$ cat src/rtl/factor_game_ctrl.sv
// Game sequencer for the factorization game: mode FSM, lives counter and BCD countdown timer.
// Optional build macro TIME_BONUS_EN adds BONUS_SEC seconds to the timer on each correct factor.
module factor_game_ctrl #(
  parameter int TICK_DIV   = 50000000,
  parameter int TIME_LIMIT = 60,
  parameter int HP_INIT    = 3,
  parameter int BONUS_SEC  = 5
) (
  input  logic       CLK,
  input  logic       RST,
  input  logic [6:0] KEY,
  input  logic [1:0] JUDG,
  input  logic       WRONG,
  output logic [2:0] MODE,
  output logic       JUDGE_REQ,
  output logic       INPUT_CLR,
  output logic [1:0] HP_OUT,
  output logic [3:0] COUNT1_OUT,
  output logic [3:0] COUNT2_OUT,
  output logic [3:0] COUNT3_OUT,
  output logic       LEDR
);

  // state   | meaning
  // S_IDLE  | waiting for start key
  // S_READY | waiting for enter-input key
  // S_INPUT | timer running, waiting for submit
  // S_JUDGE | timer frozen, waiting for judge result
  // S_CLEAR | puzzle solved, LEDR lit
  // S_OVER  | out of time or lives
  typedef enum logic [2:0] {
    S_IDLE  = 3'd0,
    S_READY = 3'd1,
    S_INPUT = 3'd2,
    S_JUDGE = 3'd3,
    S_CLEAR = 3'd4,
    S_OVER  = 3'd5
  } state_t;

  localparam int             PW        = $clog2(TICK_DIV);
  localparam logic [PW-1:0]  PRESC_MAX = PW'(TICK_DIV - 1);
  localparam logic [11:0]    TL_BCD    = {4'(TIME_LIMIT / 100), 4'((TIME_LIMIT / 10) % 10),
                                          4'(TIME_LIMIT % 10)};
  localparam logic [1:0]     HP_RST    = 2'(HP_INIT);

  state_t        state;
  logic          armed;
  logic [PW-1:0] presc;
  logic [11:0]   count;
  logic [11:0]   count_dec;
  logic [1:0]    hp;
  logic          req;
  logic          clr;
  logic          ledr_q;
  logic [2:0]    key_s1;
  logic [2:0]    key_s2;
  logic [2:0]    key_prev;
  logic [2:0]    key_edge;
  logic          tick;
  logic          unused_keys;

  assign unused_keys = ^KEY[6:3];
  assign key_edge    = key_s2 & ~key_prev;
  assign tick        = (presc == PRESC_MAX);

  always_comb begin
    count_dec = count;
    if (count[3:0] != 4'd0) begin
      count_dec[3:0] = count[3:0] - 4'd1;
    end else begin
      count_dec[3:0] = 4'd9;
      if (count[7:4] != 4'd0) begin
        count_dec[7:4] = count[7:4] - 4'd1;
      end else begin
        count_dec[7:4]  = 4'd9;
        count_dec[11:8] = count[11:8] - 4'd1;
      end
    end
  end

`ifdef TIME_BONUS_EN
  localparam logic [3:0] BONUS_ONES = 4'(BONUS_SEC % 10);
  localparam logic [3:0] BONUS_TENS = 4'(BONUS_SEC / 10);

  logic [4:0]  sum0, sum1, sum2;
  logic        c0, c1, c2;
  logic [11:0] count_bonus;

  // Digit-serial BCD add; a carry out of the hundreds digit saturates at 999.
  always_comb begin
    sum0 = {1'b0, count[3:0]} + {1'b0, BONUS_ONES};
    c0   = (sum0 > 5'd9);
    if (c0) sum0 = sum0 - 5'd10;
    sum1 = {1'b0, count[7:4]} + {1'b0, BONUS_TENS} + {4'd0, c0};
    c1   = (sum1 > 5'd9);
    if (c1) sum1 = sum1 - 5'd10;
    sum2 = {1'b0, count[11:8]} + {4'd0, c1};
    c2   = (sum2 > 5'd9);
    count_bonus = c2 ? 12'h999 : {sum2[3:0], sum1[3:0], sum0[3:0]};
  end
`else
  localparam int unused_bonus = BONUS_SEC;
`endif

  always_ff @(posedge CLK or posedge RST) begin
    if (RST) begin
      state    <= S_IDLE;
      armed    <= 1'b0;
      presc    <= '0;
      count    <= TL_BCD;
      hp       <= HP_RST;
      req      <= 1'b0;
      clr      <= 1'b0;
      ledr_q   <= 1'b0;
      key_s1   <= '0;
      key_s2   <= '0;
      key_prev <= '0;
    end else begin
      key_s1   <= KEY[2:0];
      key_s2   <= key_s1;
      key_prev <= key_s2;
      req      <= 1'b0;
      clr      <= 1'b0;
      case (state)
        S_IDLE: begin
          if (key_edge[0]) state <= S_READY;
        end
        S_READY: begin
          if (key_edge[1]) begin
            state <= S_INPUT;
            count <= TL_BCD;
            presc <= '0;
            clr   <= 1'b1;
          end
        end
        S_INPUT: begin
          // Expiry beats a simultaneous submit.
          if (count == 12'h000) begin
            state <= S_OVER;
          end else begin
            if (tick) begin
              presc <= '0;
              count <= count_dec;
            end else begin
              presc <= presc + 1'b1;
            end
            if (key_edge[2]) begin
              state <= S_JUDGE;
              armed <= 1'b0;
              req   <= 1'b1;
            end
          end
        end
        S_JUDGE: begin
          // The entry cycle may still carry the previous result, so skip it.
          if (!armed) begin
            armed <= 1'b1;
          end else if (WRONG || JUDG == 2'b11) begin
            if (hp <= 2'd1) begin
              hp    <= 2'd0;
              state <= S_OVER;
            end else begin
              hp    <= hp - 2'd1;
              state <= S_INPUT;
              clr   <= 1'b1;
            end
          end else if (JUDG == 2'b01) begin
            state <= S_INPUT;
            clr   <= 1'b1;
`ifdef TIME_BONUS_EN
            count <= count_bonus;
`endif
          end else if (JUDG == 2'b10) begin
            state  <= S_CLEAR;
            ledr_q <= 1'b1;
          end
        end
        S_CLEAR, S_OVER: begin
          if (key_edge[0]) begin
            state  <= S_IDLE;
            hp     <= HP_RST;
            count  <= TL_BCD;
            presc  <= '0;
            ledr_q <= 1'b0;
          end
        end
        default: state <= S_IDLE;
      endcase
    end
  end

  assign MODE       = state;
  assign JUDGE_REQ  = req;
  assign INPUT_CLR  = clr;
  assign HP_OUT     = hp;
  assign COUNT1_OUT = count[3:0];
  assign COUNT2_OUT = count[7:4];
  assign COUNT3_OUT = count[11:8];
  assign LEDR       = ledr_q;

endmodule

$ cat config.mk
export PLATFORM = ihp-sg13g2
export DESIGN_NAME = factor_game_ctrl
export DESIGN_NICKNAME = d
export VERILOG_FILES = /design/src/rtl/factor_game_ctrl.sv
export SDC_FILE = /design/constraint.sdc
export NUM_CORES = 1
export LEC_CHECK = 0
export BUFFER_PORTS_ARGS = -buffer_cell sg13g2_buf_4
export CAP_MARGIN = 20
export CORE_MARGIN = 20
export CORE_UTILIZATION = 44
export CTS_CLUSTER_DIAMETER = 30
export CTS_CLUSTER_SIZE = 7
export DETAILED_ROUTE_END_ITERATION = 10
export PLACE_DENSITY_LB_ADDON = 0.3
export SLEW_MARGIN = 5
export SYNTH_ARGS = -nofsm -noshare
export SYNTH_HDL_FRONTEND = slang
export SYNTH_SLANG_ARGS = --single-unit
export TNS_END_PERCENT = 50
$ cat constraint.sdc
create_clock -name CLK -period 1.52 [get_ports CLK]
set_clock_uncertainty 0.05 [all_clocks]
set_input_delay 0.076 -clock CLK [delete_from_list [all_inputs] [get_ports CLK]]
set_output_delay 0.076 -clock CLK [all_outputs]
set_load 0.1 [all_outputs]
Word-level counts from Yosys, hierarchy flattened
Cells that the tools add are included.
{ "op_classes": {"mul": 0, "bitwise": 2, "order_cmp": 1, "muxes": 48, "n_eq_ne": 24, "div_mod_pow": 0, "reduce_logical": 17, "add_sub_neg": 5, "n_shift": 0} }
{ "ops": {"columns": ["cell", "n"], "rows": [
  ["$mux W26", 4],
  ["$pmux W26 S3", 1],
  ["$mux W12", 4],
  ["$pmux W12 S3", 1],
  ["$mux W3", 10],
  ["$add A26 B1 Y26 const B", 1],
  ["$eq A26 B26 Y1 const B", 1],
  ["$ne A2 B2 Y1 const B", 13],
  ["$reduce_and A6 Y1", 3],
  ["$mux W1", 15],
  ["$pmux W3 S5", 1],
  ["$logic_not A12 Y1", 1],
  ["$mux W4", 3],
  ["$sub A4 B1 Y4 const B", 3],
  ["$mux W2", 4],
  ["$mux W8", 1],
  ["$reduce_and A4 Y1", 2],
  ["$reduce_bool A4 Y1", 2],
  ["$reduce_and A7 Y1", 1],
  ["$eq A3 B2 Y1 const B", 2],
  ["$eq A3 B3 Y1 const B", 2],
  ["$pmux W1 S2", 3],
  ["$reduce_and A5 Y1", 1],
  ["$eq A2 B2 Y1 const B", 2],
  ["other kinds (15)", 16]
]} }
{ "word_totals": {"wordCells": 110, "inputBits": 12, "latch_bits": 0, "mem_bits_rw": 0, "reg_bits": 56, "output_inout_bits": 20, "romBits": 0, "n_memories": 0} }

Depth between registers and ports, before layout
Gate-level depths: netlist of run 1.
{ "depth": {"ltp_word": 6, "ltp_mapped": 8, "mapped_depth_nobuf": 6} }

Worst setup path after synthesis of run 1
Ideal clock, no wire load.
{ "synth_path": {"path_kind": "flip-flop to flip-flop", "start": "register state[1], in the netlist MODE[1]", "end": "register count[0]", "path_stages_with_launch": 7, "n_path_buf": 1, "t_required_ns": 1.343, "slack_ns": -0.190, "arrival_ns": 1.534, "setup_time_ns": 0.127, "period_less_slack_ns": 1.710, "path_cell_list": "dfrbpq_1 inv_2 nor3_1 buf_2 nand2_1 o21ai_1 mux2_1"} }
{ "synth_between": {"elab_chain_cells": 4, "word_cells_on_any_way": 12, "cone_classes": "eq/ne: 8; mux: 1; reduce/logical: 3"} }
{ "synth_rtl": {"columns": ["element", "line", "source"], "rows": [
  ["from (decl)", "46", "state_t state;"],
  ["from (signal assigned)", "107", "state <= S_IDLE;"],
  ["from (signal assigned)", "126", "if (key_edge[0]) state <= S_READY;"],
  ["from (signal assigned)", "130", "state <= S_INPUT;"],
  ["$eq A3 B3 Y1", "124", "case (state)"],
  ["$reduce_or A2 Y1", "124", null],
  ["$ne A2 B2 Y1 (no source line) or $reduce_bool A3 Y1 (tied branches)", null, null],
  ["$reduce_and A5 Y1 (no source line)", null, null],
  ["to (signal assigned)", "143", "count <= count_dec;"],
  ["to (decl)", "49", "logic [11:0] count;"]
]} }
Parallel ways exist; a longest one is shown, timed or not.
A chain may end at the register's enable or synchronous reset.

Worst setup path after layout of run 1
{ "layout_path": {"start": "register count[3]", "end": "register presc[7]"} }
{ "layout_between": {"elab_chain_cells": 3} }
{ "layout_rtl": {"columns": ["element", "line", "source"], "rows": [
  ["$logic_not A12 Y1", "138", "if (count == 12'h000) begin"],
  ["$ne A2 B2 Y1 (no source line)", null, null],
  ["$reduce_and A4 Y1 (no source line)", null, null],
  ["to (signal assigned)", "145", "presc <= presc + 1'b1;"],
  ["to (decl)", "48", "logic [PW-1:0] presc;"]
]} }
No other way between the ends.

==> out/qor.txt, run 1 <==
Post-synthesis compound-gate area fraction: 14.77%
Status: completed
#FFs+latches synth: 56
Number of global-route vias before repair: 2541
DRC: 0
Setup_tns: 0 ps
Routed len/inst: 22.20 µm
Nets@finish: 431
Post-Route WL: 9.413 mm
Worst setup EP type: register
I/O pin total: 32
Initial antenna violation count: 0
GRT Overall Usage: 6.049%
Worst endpoint required time: 1580 ps
Pleak: 347.5 nW
Die Ht: 149.1 µm
Die width: 149.1 µm
Max-cap violation count: 0
Post-synth top area share: 52.43%
CTS buffer count: 9
Area Growth Syn to Fin: 22.05%
Final Setup Violations: 0
Initial DRT Pass Iterations: 4
Crit path launch type: register
Critical Path AT: 1510 ps
Mux share of post-synthesis cell area: 1.734%
Worst slew margin: 90.66%
Fin crit share: 95.38%
Tapcells: 0
Period minus WS final: 1450 ps
Syn Area/Cell: 16.25 µm²
Crit Path Max Fanout: 8
Vias per cell: 5.995
Number of distinct library cells after synthesis: 31
Most common cell after layout, fill and taps aside: buf_1
Xor/xnor share of the synthesized area: 1.664%
Finished Core Util: 55.63%
Yosys top cell by area: dfrbpq_1
Pre-CTS setup slack: 32.36 ps
Final hold vios: 0
CTS max path bufs: 2
Final HPWL DP: 7.248 mm
Max Transition Viols Final: 0
VDD IR max: 8.514 mV
Skew-Pair Late Insertion Delay: 240 ps
Post-synthesis sequential area ratio: 52.43%
Yosys warns: 1
Clock slew at reported path FFs: 50 ps
Setup WS post-layout: 70.15 ps
Syn_nets: 334
Hold WS: 54.64 ps
ANT nets after route: 0
Gp weighted congestion: 0.4992
Peak Freq: 689.7 MHz
Most used flip-flop cell after synthesis: dfrbpq_1
Worst min path class: primary input to register
RSZ-0062 raised after global routing: true
Mapped cell area: 5233 µm²
DIE AREA: 22220 µm²
Std cell rows: 28
Ranking of synthesized cells by area: dfrbpq_1, o21ai_1, nor2_1
Detailed router's first-iteration violation count: 154
Post-Syn Instances: 322
Worst slew pin tran: 234.1 ps
Initial Utilization: 45.58%
Most frequent cells in the layout: buf_1, o21ai_1, dfrbpq_1
Clk sinks: 56
N_diodes: 0
Share of layout cells above drive strength 1: 16.98%
Largest net degree at the start of global routing: 9
TritonCTS clock tree: built
First-pass GRT wire length: 15.19 mm
Area of the core: 11480 µm²
Port buffer count: 27
Root Driver: buf_4
PwrDens: 678.6 nW/µm²
Max-fanout violation count: 0
Total design power: 4.334 mW
Setup Crit Path Kind: register to register
H-Tree Depth: 3
Largest family of logic cells by synthesized area: simple AND/OR/NAND/NOR gates
Simple-gate area share of the yosys netlist: 25.90%
Via count: 2542
Gr ovfl total: 0
-- repair_timing --
action                                  4_1_cts  5_1_grt
hold buffers                                  4        0
gates resized for setup                       0       13
endpoints found under the setup margin        0       22
endpoints found under the hold margin         4        0
setup buffers                                 0       13
-- per-stage QoR --
stage,std cells,cell area (µm²)
6_report,424,6387
5_1_grt,424,6387
4_1_cts,411,6216
3_5_place_dp,391,5969
3_3_place_gp,391,5969
2_1_floorplan,322,5256
-- path summary, 6_finish.rpt --
path / from / endpoint / cells after the start / slack [ps]
worst min-delay path: WRONG / LEDR / 4 / 50
worst max-delay path: count[3] / presc[7] / 9 / 70
worst max register to register: count[3] / presc[7] / 9 / 70
min in group asynchronous: RST / MODE[2] / 2 / 110
max in group asynchronous: RST / presc[14] / 4 / 820
worst min register to register: key_s1[1] / key_s2[1] / 0 / 150
-- worst max-delay path, cell delays in order (launching register included) --
cell	delay, ps
dfrbpq_2	200
nor4_2	190
nand4_1	150
buf_2	130
a221oi_1	140
buf_2	150
buf_8	100
buf_1	90
o21ai_1	70
o21ai_1	40
-- area by class of cell --
type	instances	area, µm²
Fill cell	655	5095
Sequential cell	56	2772
Multi-Input combinational cell	239	2350
Timing Repair Buffer	97	994.3
Clock buffer	16	181.4
Inverter	16	88.91
-- cell usage after synthesis (2+ instances only) --
cell type  instances
and3_1             3
nand2b_1          10
buf_1              6
xor2_1             2
nor3_1            13
inv_1             15
mux2_1             5
and2_1            10
dfrbpq_1          56
a21o_1            13
nand3b_1           3
a21oi_1           20
nand3_1           17
xnor2_1            4
nand4_1            9
or3_1              2
nor2_1            30
nand2_1           28
o21ai_1           43
buf_2              4
nor4_1             8
a22oi_1            2
nor2b_1            7
nor4_2             3
or2_1              3
-- routing by layer --
metal | part of all wire (%) | track usage, % | routed length, µm | up-vias
Metal1 | - | - | - | 1370
Metal2 | 56 | 15.91 | 5296 | 1149
Metal3 | 43 | 9.120 | 4004 | 23
Metal4 | 1.2 | 0 | 112 | 0
Metal5 | 0 | 0 | 0 | -
-- flip-flops by register name, indices dropped and copies added, names as in the netlist, 2 cells and up --
name and count:
HP_OUT 2, key_prev 3, key_s1 3, MODE 3, count 12, presc 26
key_s2 3
-- logic make-up (layout without fill, tap and decap cells) --
group                     Yosys count  count (layout)
xor gates and xnor gates            6               6
and+or+nand+nor                   149             149
muxes                               5               5
buffers and inverters              27             129
DFF                                56              56
AOI/OAI and AO/OA                  79              79
-- report_power, final --
part	internal [mW]	switching, mW	total, mW
clock network	0.271	0.332	0.602
logic	0.546	0.932	1.48
registers	2.20	0.0569	2.25
Note: power is estimated with default switching activity, not from simulation.
==> run 2, diff against run 1 <==
--- a/config.mk
+++ b/config.mk
@@ -5,6 +5,7 @@
 export SDC_FILE = /design/constraint.sdc
 export NUM_CORES = 1
 export LEC_CHECK = 0
+export ABC_AREA = 1
 export BUFFER_PORTS_ARGS = -buffer_cell sg13g2_buf_4
 export CAP_MARGIN = 20
 export CORE_MARGIN = 20
==> out/qor.txt, run 2 <==
Tapcells: 0 (unchanged)
Most common cell after layout, fill and taps aside: inv_1
Register share of total power: 46.8% (-5.2 points)
Ranking of synthesized cells by area: dfrbpq_1, nand2_1, inv_1
Most used cell, CP: nor2_2
Number of global-route vias before repair: 2487 (-2.1%)
Detailed router's first-iteration violation count: 82 (-47%)
CTS buffer count: 9 (unchanged)
Int Power: 3.288 mW (+9.1%)
Number of distinct library cells after synthesis: 29 (-6.5%)
Largest register FFs: 26 (unchanged)
Syn_nets: 355 (+6.3%)
Gp weighted congestion: 0.4969 (-0.46%)
Die Ht: 148.3 µm (-0.49%)
WP buf/inv: 2 (-2)
DRC: 0 (unchanged)
TritonCTS clock tree: built
Fin crit share: 94.88% (-0.51 points)
PwrDens: 848.3 nW/µm² (+25%)
Crit Path Max Fanout: 8 (unchanged)
Post-synth top area share: 53.13% (+0.70 points)
Clock Power Share: 11.2% (-2.7 points)
First-pass GRT wire length: 14.05 mm (-7.5%)
Fillers: 617 (-5.8%)
Final hold vios: 0 (unchanged)
Max-cap violation count: 0 (unchanged)
Yosys warns: 1 (unchanged)
Cells along the critical path: nor2_2 -> nand2b_1 -> or2_1 -> nor3_2 -> nor2_2 -> inv_4 -> nor2_2 -> nor2_2 -> buf_4 -> a21oi_1 -> nor3_2
Slowest stage delay, CP: 210 ps (about the same)
Crit path launch type: register
Syn Area/Cell: 15.05 µm² (-7.4%)
Worst slew margin: 88.06% (-2.6 points)
RSZ-0062 raised after global routing: true
Vias per cell: 5.665 (-5.5%)
R2r setup slk: 80 ps (about the same)
Largest registers: presc x26, count x12
Pleak: 331.3 nW (-4.7%)
ANT nets after route: 0 (unchanged)
Final HPWL DP: 6.460 mm (-11%)
Worst endpoint required time: 1580 ps (about the same)
Mux share of post-synthesis cell area: 0% (-1.7 points)
Cell with the most instances after synthesis: dfrbpq_1
Pre-CTS setup slack: 47.48 ps (+15.12 ps)
Critical Path AT: 1500 ps (about the same)
Largest family of logic cells by synthesized area: simple AND/OR/NAND/NOR gates
#FFs+latches synth: 56 (unchanged)
Worst slew pin tran: 299.3 ps (+65.14 ps)
Peak Freq: 693.4 MHz (+0.53%)
Status: completed
Yosys top cell by area: dfrbpq_1
Gr ovfl total: 0 (unchanged)
Most used flip-flop cell after synthesis: dfrbpq_1
Final Setup Violations: 0 (unchanged)
GRT Overall Usage: 5.642% (-0.41 points)
Max-fanout violation count: 0 (unchanged)
Worst min path class: primary input to register
Largest net degree at the start of global routing: 9 (unchanged)
Clk sinks: 56 (unchanged)
Std cell rows: 27 (-3.6%)
Worst setup EP type: register
Nets@finish: 447 (+3.7%)
Post-synthesis sequential area ratio: 53.13% (+0.70 points)
Critical path's top delay family: simple AND/OR/NAND/NOR gates
Simple-gate area share of the yosys netlist: 27.65% (+1.8 points)
Max Transition Viols Final: 0 (unchanged)
Die width: 148.3 µm (-0.49%)
Period minus WS final: 1442 ps (-7.688 ps)
Setup Crit Path Kind: register to register
Port buffer count: 27 (unchanged)
Post-Syn Instances: 343 (+6.5%)
Initial antenna violation count: 0 (unchanged)
Root Driver: buf_4
Area of the core: 11020 µm² (-4.0%)
N_diodes: 0 (unchanged)
Combinational share of power: 42.0% (+7.9 points)
Xor/xnor share of the synthesized area: 0.2811% (-1.4 points)
Area Growth Syn to Fin: 20.52%
Post-Route WL: 8.700 mm (-7.6%)
Initial DRT Pass Iterations: 4 (unchanged)
Via count: 2487 (-2.2%)
Post-synthesis compound-gate area fraction: 11.10% (-3.7 points)
CP max-delay cell: dfrbpq_2
H-Tree Depth: 3 (unchanged)
Routed len/inst: 19.82 µm (-11%)
Commonest cells in the netlist: dfrbpq_1, inv_1, nand2_1
CTS max path bufs: 2 (unchanged)
Total design power: 5.279 mW (+22%)
I/O pin total: 32 (unchanged)
Register with the most flip-flops: presc
FF+latch area: 2769 µm² (-0.13%)
Share of layout cells above drive strength 1: 22.32% (+5.3 points)
Sw Share: 37.72% (+7.3 points)
Most frequent cells in the layout: inv_1, buf_1, nand2_1
Initial Utilization: 46.85% (+1.3 points)
Clock slew at reported path FFs: 60 ps (about the same)
Mapped cell area: 5164 µm² (-1.3%)
Setup WS post-layout: 77.84 ps (+7.688 ps)
Area of the multi-input gates: 2061 µm² (-12%)
Sw power: 1.991 mW (+51%)
VDD IR max: 10.46 mV (+23%)
DIE AREA: 22000 µm² (-0.97%)
Skew-Pair Late Insertion Delay: 240 ps (about the same)
-- run 2: timing repair --
item                       CTS  global route
hold endpoints to repair     3             0
setup buffers                0            23
hold buffers                 3             0
gates resized for setup      0            16
setup endpoints to repair    0            20
-- run 2: power by group through the flow --
stage	Clock, mW	Sequential (mW)	Combinational [mW]
after floorplan	0	2.95	1.11
after global placement	0	2.50	2.07
after detailed placement	0	2.50	2.10
after CTS	0.608	2.47	2.11
after global routing	0.665	2.49	2.42
final	0.591	2.47	2.22
-- run 2: path summary, 6_finish.rpt --
kind,start,to,depth (start not counted)
setup / recovery,count[9],count[1],11
hold / removal,JUDG[1],LEDR,5
setup reg to reg,count[9],count[1],11
hold reg to reg,key_s1[0],key_s2[0],0
max in group asynchronous,RST,presc[11],4
min in group asynchronous,RST,count[11],2
-- run 2: kinds of logic after synthesis --
| kind of cell | count (synthesis) |
|---|---|
| AND/OR/NAND/NOR | 161 |
| buffers and inverters | 64 |
| AO/OA/AOI/OAI | 61 |
| flip-flops | 56 |
| XOR/XNOR | 1 |
-- run 2: area by class of cell --
type	count	share of cell area (%)
timing repair buffer	86	14.05
clock buffer	15	2.799
multi-input combinational	223	33.12
inverter	59	5.539
sequential	56	44.49
-- run 2: tightest hold or removal path: cells and delay by family --
kind	cells	cell delay (ps)
AOI/OAI and AO/OA	2	110
buffers and inverters	2	100
and+or+nand+nor	1	40
-- run 2: metal layers --
metal	vias to the layer above	global-route usage [%]	wire [µm]
Metal5	-	0	0
Metal4	0	0	229
Metal3	41	8.896	3820
Metal2	1097	14.33	4650
Metal1	1349	-	-
-- run 2: metrics by stage --
step / utilization (%) / cells / cell area [µm²] / TNS, ps / hold WS (ps)
global placement: 52.40 / 398 / 5775 / 0 / 117.9
floorplan: - / 343 / 5186 / 0 / 58.23
CTS: 54.42 / 416 / 5998 / 0 / 45.25
detailed placement: 52.40 / 398 / 5775 / 0 / 118.1
finish: 56.46 / 439 / 6223 / 0 / 67.50
global route: 56.46 / 439 / 6223 / -248.0 / 69.94
==> run 3, diff against run 2 <==
==> constraint.sdc (replaced) <==
create_clock -name CLK -period 1.2 [get_ports CLK]
set_clock_uncertainty 0.05 [all_clocks]
set_input_delay 0.06 -clock CLK [delete_from_list [all_inputs] [get_ports CLK]]
set_output_delay 0.06 -clock CLK [all_outputs]
set_load 0.1 [all_outputs]
==> out/qor.txt, run 3 (synthesis results as in run 2) <==
Status: complete, but fails checks
Failing checks: negative setup slack
Clock slew at reported path FFs: 50 ps (about the same)
Share of layout cells above drive strength 1: 29.29% (+7.0 points)
Clk sinks: 56 (unchanged)
Metal3 Routed Length: 4.531 mm (+19%)
Skew-Pair Late Insertion Delay: 240 ps (about the same)
Largest registers: presc x26, count x12
Max Transition Viols Final: 0 (unchanged)
Die Ht: 148.3 µm (unchanged)
Worst endpoint required time: 1280 ps (-300 ps)
DRC: 0 (unchanged)
Metal4 wire length: 471 µm (+110%)
Gp weighted congestion: 0.4932 (-0.74%)
Critical Path AT: 1600 ps (+100 ps)
Nets@finish: 567 (+27%)
Pleak: 272.8 nW (-18%)
Largest register FFs: 26 (unchanged)
VDD IR max: 11.83 mV (+13%)
Gr ovfl total: 0 (unchanged)
Root Driver: buf_4
Period minus WS final: 1522 ps (+80.02 ps)
Std cell rows: 27 (unchanged)
I/O pin total: 32 (unchanged)
Metal2 Routed Length: 6.014 mm (+29%)
TritonCTS clock tree: built
Finished Core Util: 67.77% (+11 points)
Port buffer count: 27 (unchanged)
Detailed router's first-iteration violation count: 182 (+120%)
Worst setup EP type: register
Worst min path class: primary input to async pin
Final hold vios: 0 (unchanged)
Peak Freq: 657.0 MHz (-5.3%)
Die width: 148.3 µm (unchanged)
Setup Crit Path Kind: register to register
Initial Utilization: 46.85% (unchanged)
Slowest stage delay, CP: 200 ps (about the same)
Placed cell area: 6566 µm² (+14%)
CTS max path bufs: 2 (unchanged)
Most frequent cells in the layout: buf_1, inv_1, dfrbpq_1
Initial DRT Pass Iterations: 4 (unchanged)
Final Setup Violations: 41 (+41)
Fin crit share: 126.8% (+32 points)
PwrDens: 1058 nW/µm² (+25%)
Total design power: 7.906 mW (+50%)
Worst slew margin: 90.31% (+2.2 points)
Initial antenna violation count: 0 (unchanged)
WP buf/inv: 3 (+1)
Most common cell after layout, fill and taps aside: buf_1
Area of the multi-input gates: 2234 µm² (+8.4%)
Setup WS post-layout: -322.2 ps (-400.0 ps)
Largest net degree at the start of global routing: 9 (unchanged)
Cells along the critical path: nand2_2 -> nor2b_2 -> nand4_1 -> buf_2 -> nor2_2 -> nor2b_2 -> nor2_2 -> nor2_2 -> buf_2 -> nand2_2 -> buf_8 -> nor2_2 -> a21oi_2
Area Growth Syn to Fin: 44.66%
GRT Overall Usage: 6.967% (+1.3 points)
H-Tree Depth: 3 (unchanged)
ANT nets after route: 0 (unchanged)
Tapcells: 0 (unchanged)
N_diodes: 0 (unchanged)
Vias per cell: 5.336 (-5.8%)
Critical path's top delay family: simple AND/OR/NAND/NOR gates
Final Cell Area: 7470 µm² (+20%)
RSZ-0062 raised after global routing: true
Crit path launch type: register
Crit Path Max Fanout: 4 (-4)
Worst slew pin tran: 242.9 ps (-56.33 ps)
CTS buffer count: 9 (unchanged)
Max-cap violation count: 0 (unchanged)
Area of the core: 11020 µm² (unchanged)
Fillers: 545 (-12%)
Most used cell, CP: nor2_2
Max-fanout violation count: 0 (unchanged)
Final HPWL DP: 7.505 mm (+16%)
Number of global-route vias before repair: 3046 (+22%)
FF+latch area: 2772 µm² (+0.13%)
Via count: 2988 (+20%)
First-pass GRT wire length: 17.55 mm (+25%)
Setup_tns: -8425 ps (-8425 ps)
CP max-delay cell: dfrbpq_2
Routed len/inst: 19.67 µm (-0.74%)
Post-Route WL: 11.02 mm (+27%)
DIE AREA: 22000 µm² (unchanged)
Register with the most flip-flops: presc
[run 3: timing repair]
| item | 4_1_cts | 5_1_grt |
|---|---|---|
| hold endpoints to repair | 3 | 0 |
| resized for setup | 28 | 36 |
| pin swaps | 17 | 21 |
| endpoints found under the setup margin | 41 | 45 |
| setup buffers | 45 | 13 |
| hold buffers | 3 | 0 |
[run 3: worst register-to-register path: cells and delay by family, from the launching register on]
kind            cells  stage delay (ps)
compound gates      1               30
simple gates        9              770
buf+inv             3              340
flops               1              200
[run 3: report_power, final]
group	total, mW	switching [mW]	internal (mW)
Clock	0.760	0.417	0.343
Sequential	3.10	0.119	2.98
Combinational	4.05	2.38	1.67
Total	7.91	2.92	4.99
[run 3: layout make-up]
cell class / instances / share of cell area [%]
clock buffer: 16 / 2.429
inverter: 59 / 4.785
multi-input combinational: 223 / 29.90
sequential: 56 / 37.11
timing repair buffer: 206 / 25.77
[run 3: metrics by stage]
stage | std cells | setup slack [ps] | hold WS (ps)
floorplan | 343 | -261.7 | 42.23
global placement | 491 | -147.9 | 101.8
detailed placement | 492 | -190.4 | 102.3
CTS | 556 | -185.4 | 32.74
global route | 560 | -423.6 | 29.24
finish | 560 | -322.2 | 37.67
[run 3: layer usage]
metal / share of wire (%) / track usage, % / vias to the layer above
Metal1: - / - / 1599
Metal2: 55 / 17.79 / 1317
Metal3: 41 / 10.57 / 72
Metal4: 4.3 / 0.4458 / 0
Metal5: 0 / 0 / -
[run 3: path summary, 6_finish.rpt]
check	cells after the start	to	startpoint	slack [ps]
max reg2reg	13	count[6]	presc[3]	-320
min	2	count[7]	RST	40
max in group asynchronous	5	JUDGE_REQ	RST	500
min in group CLK	5	LEDR	JUDG[1]	50
max	13	count[6]	presc[3]	-320
min reg2reg	0	key_s2[2]	key_s1[2]	160
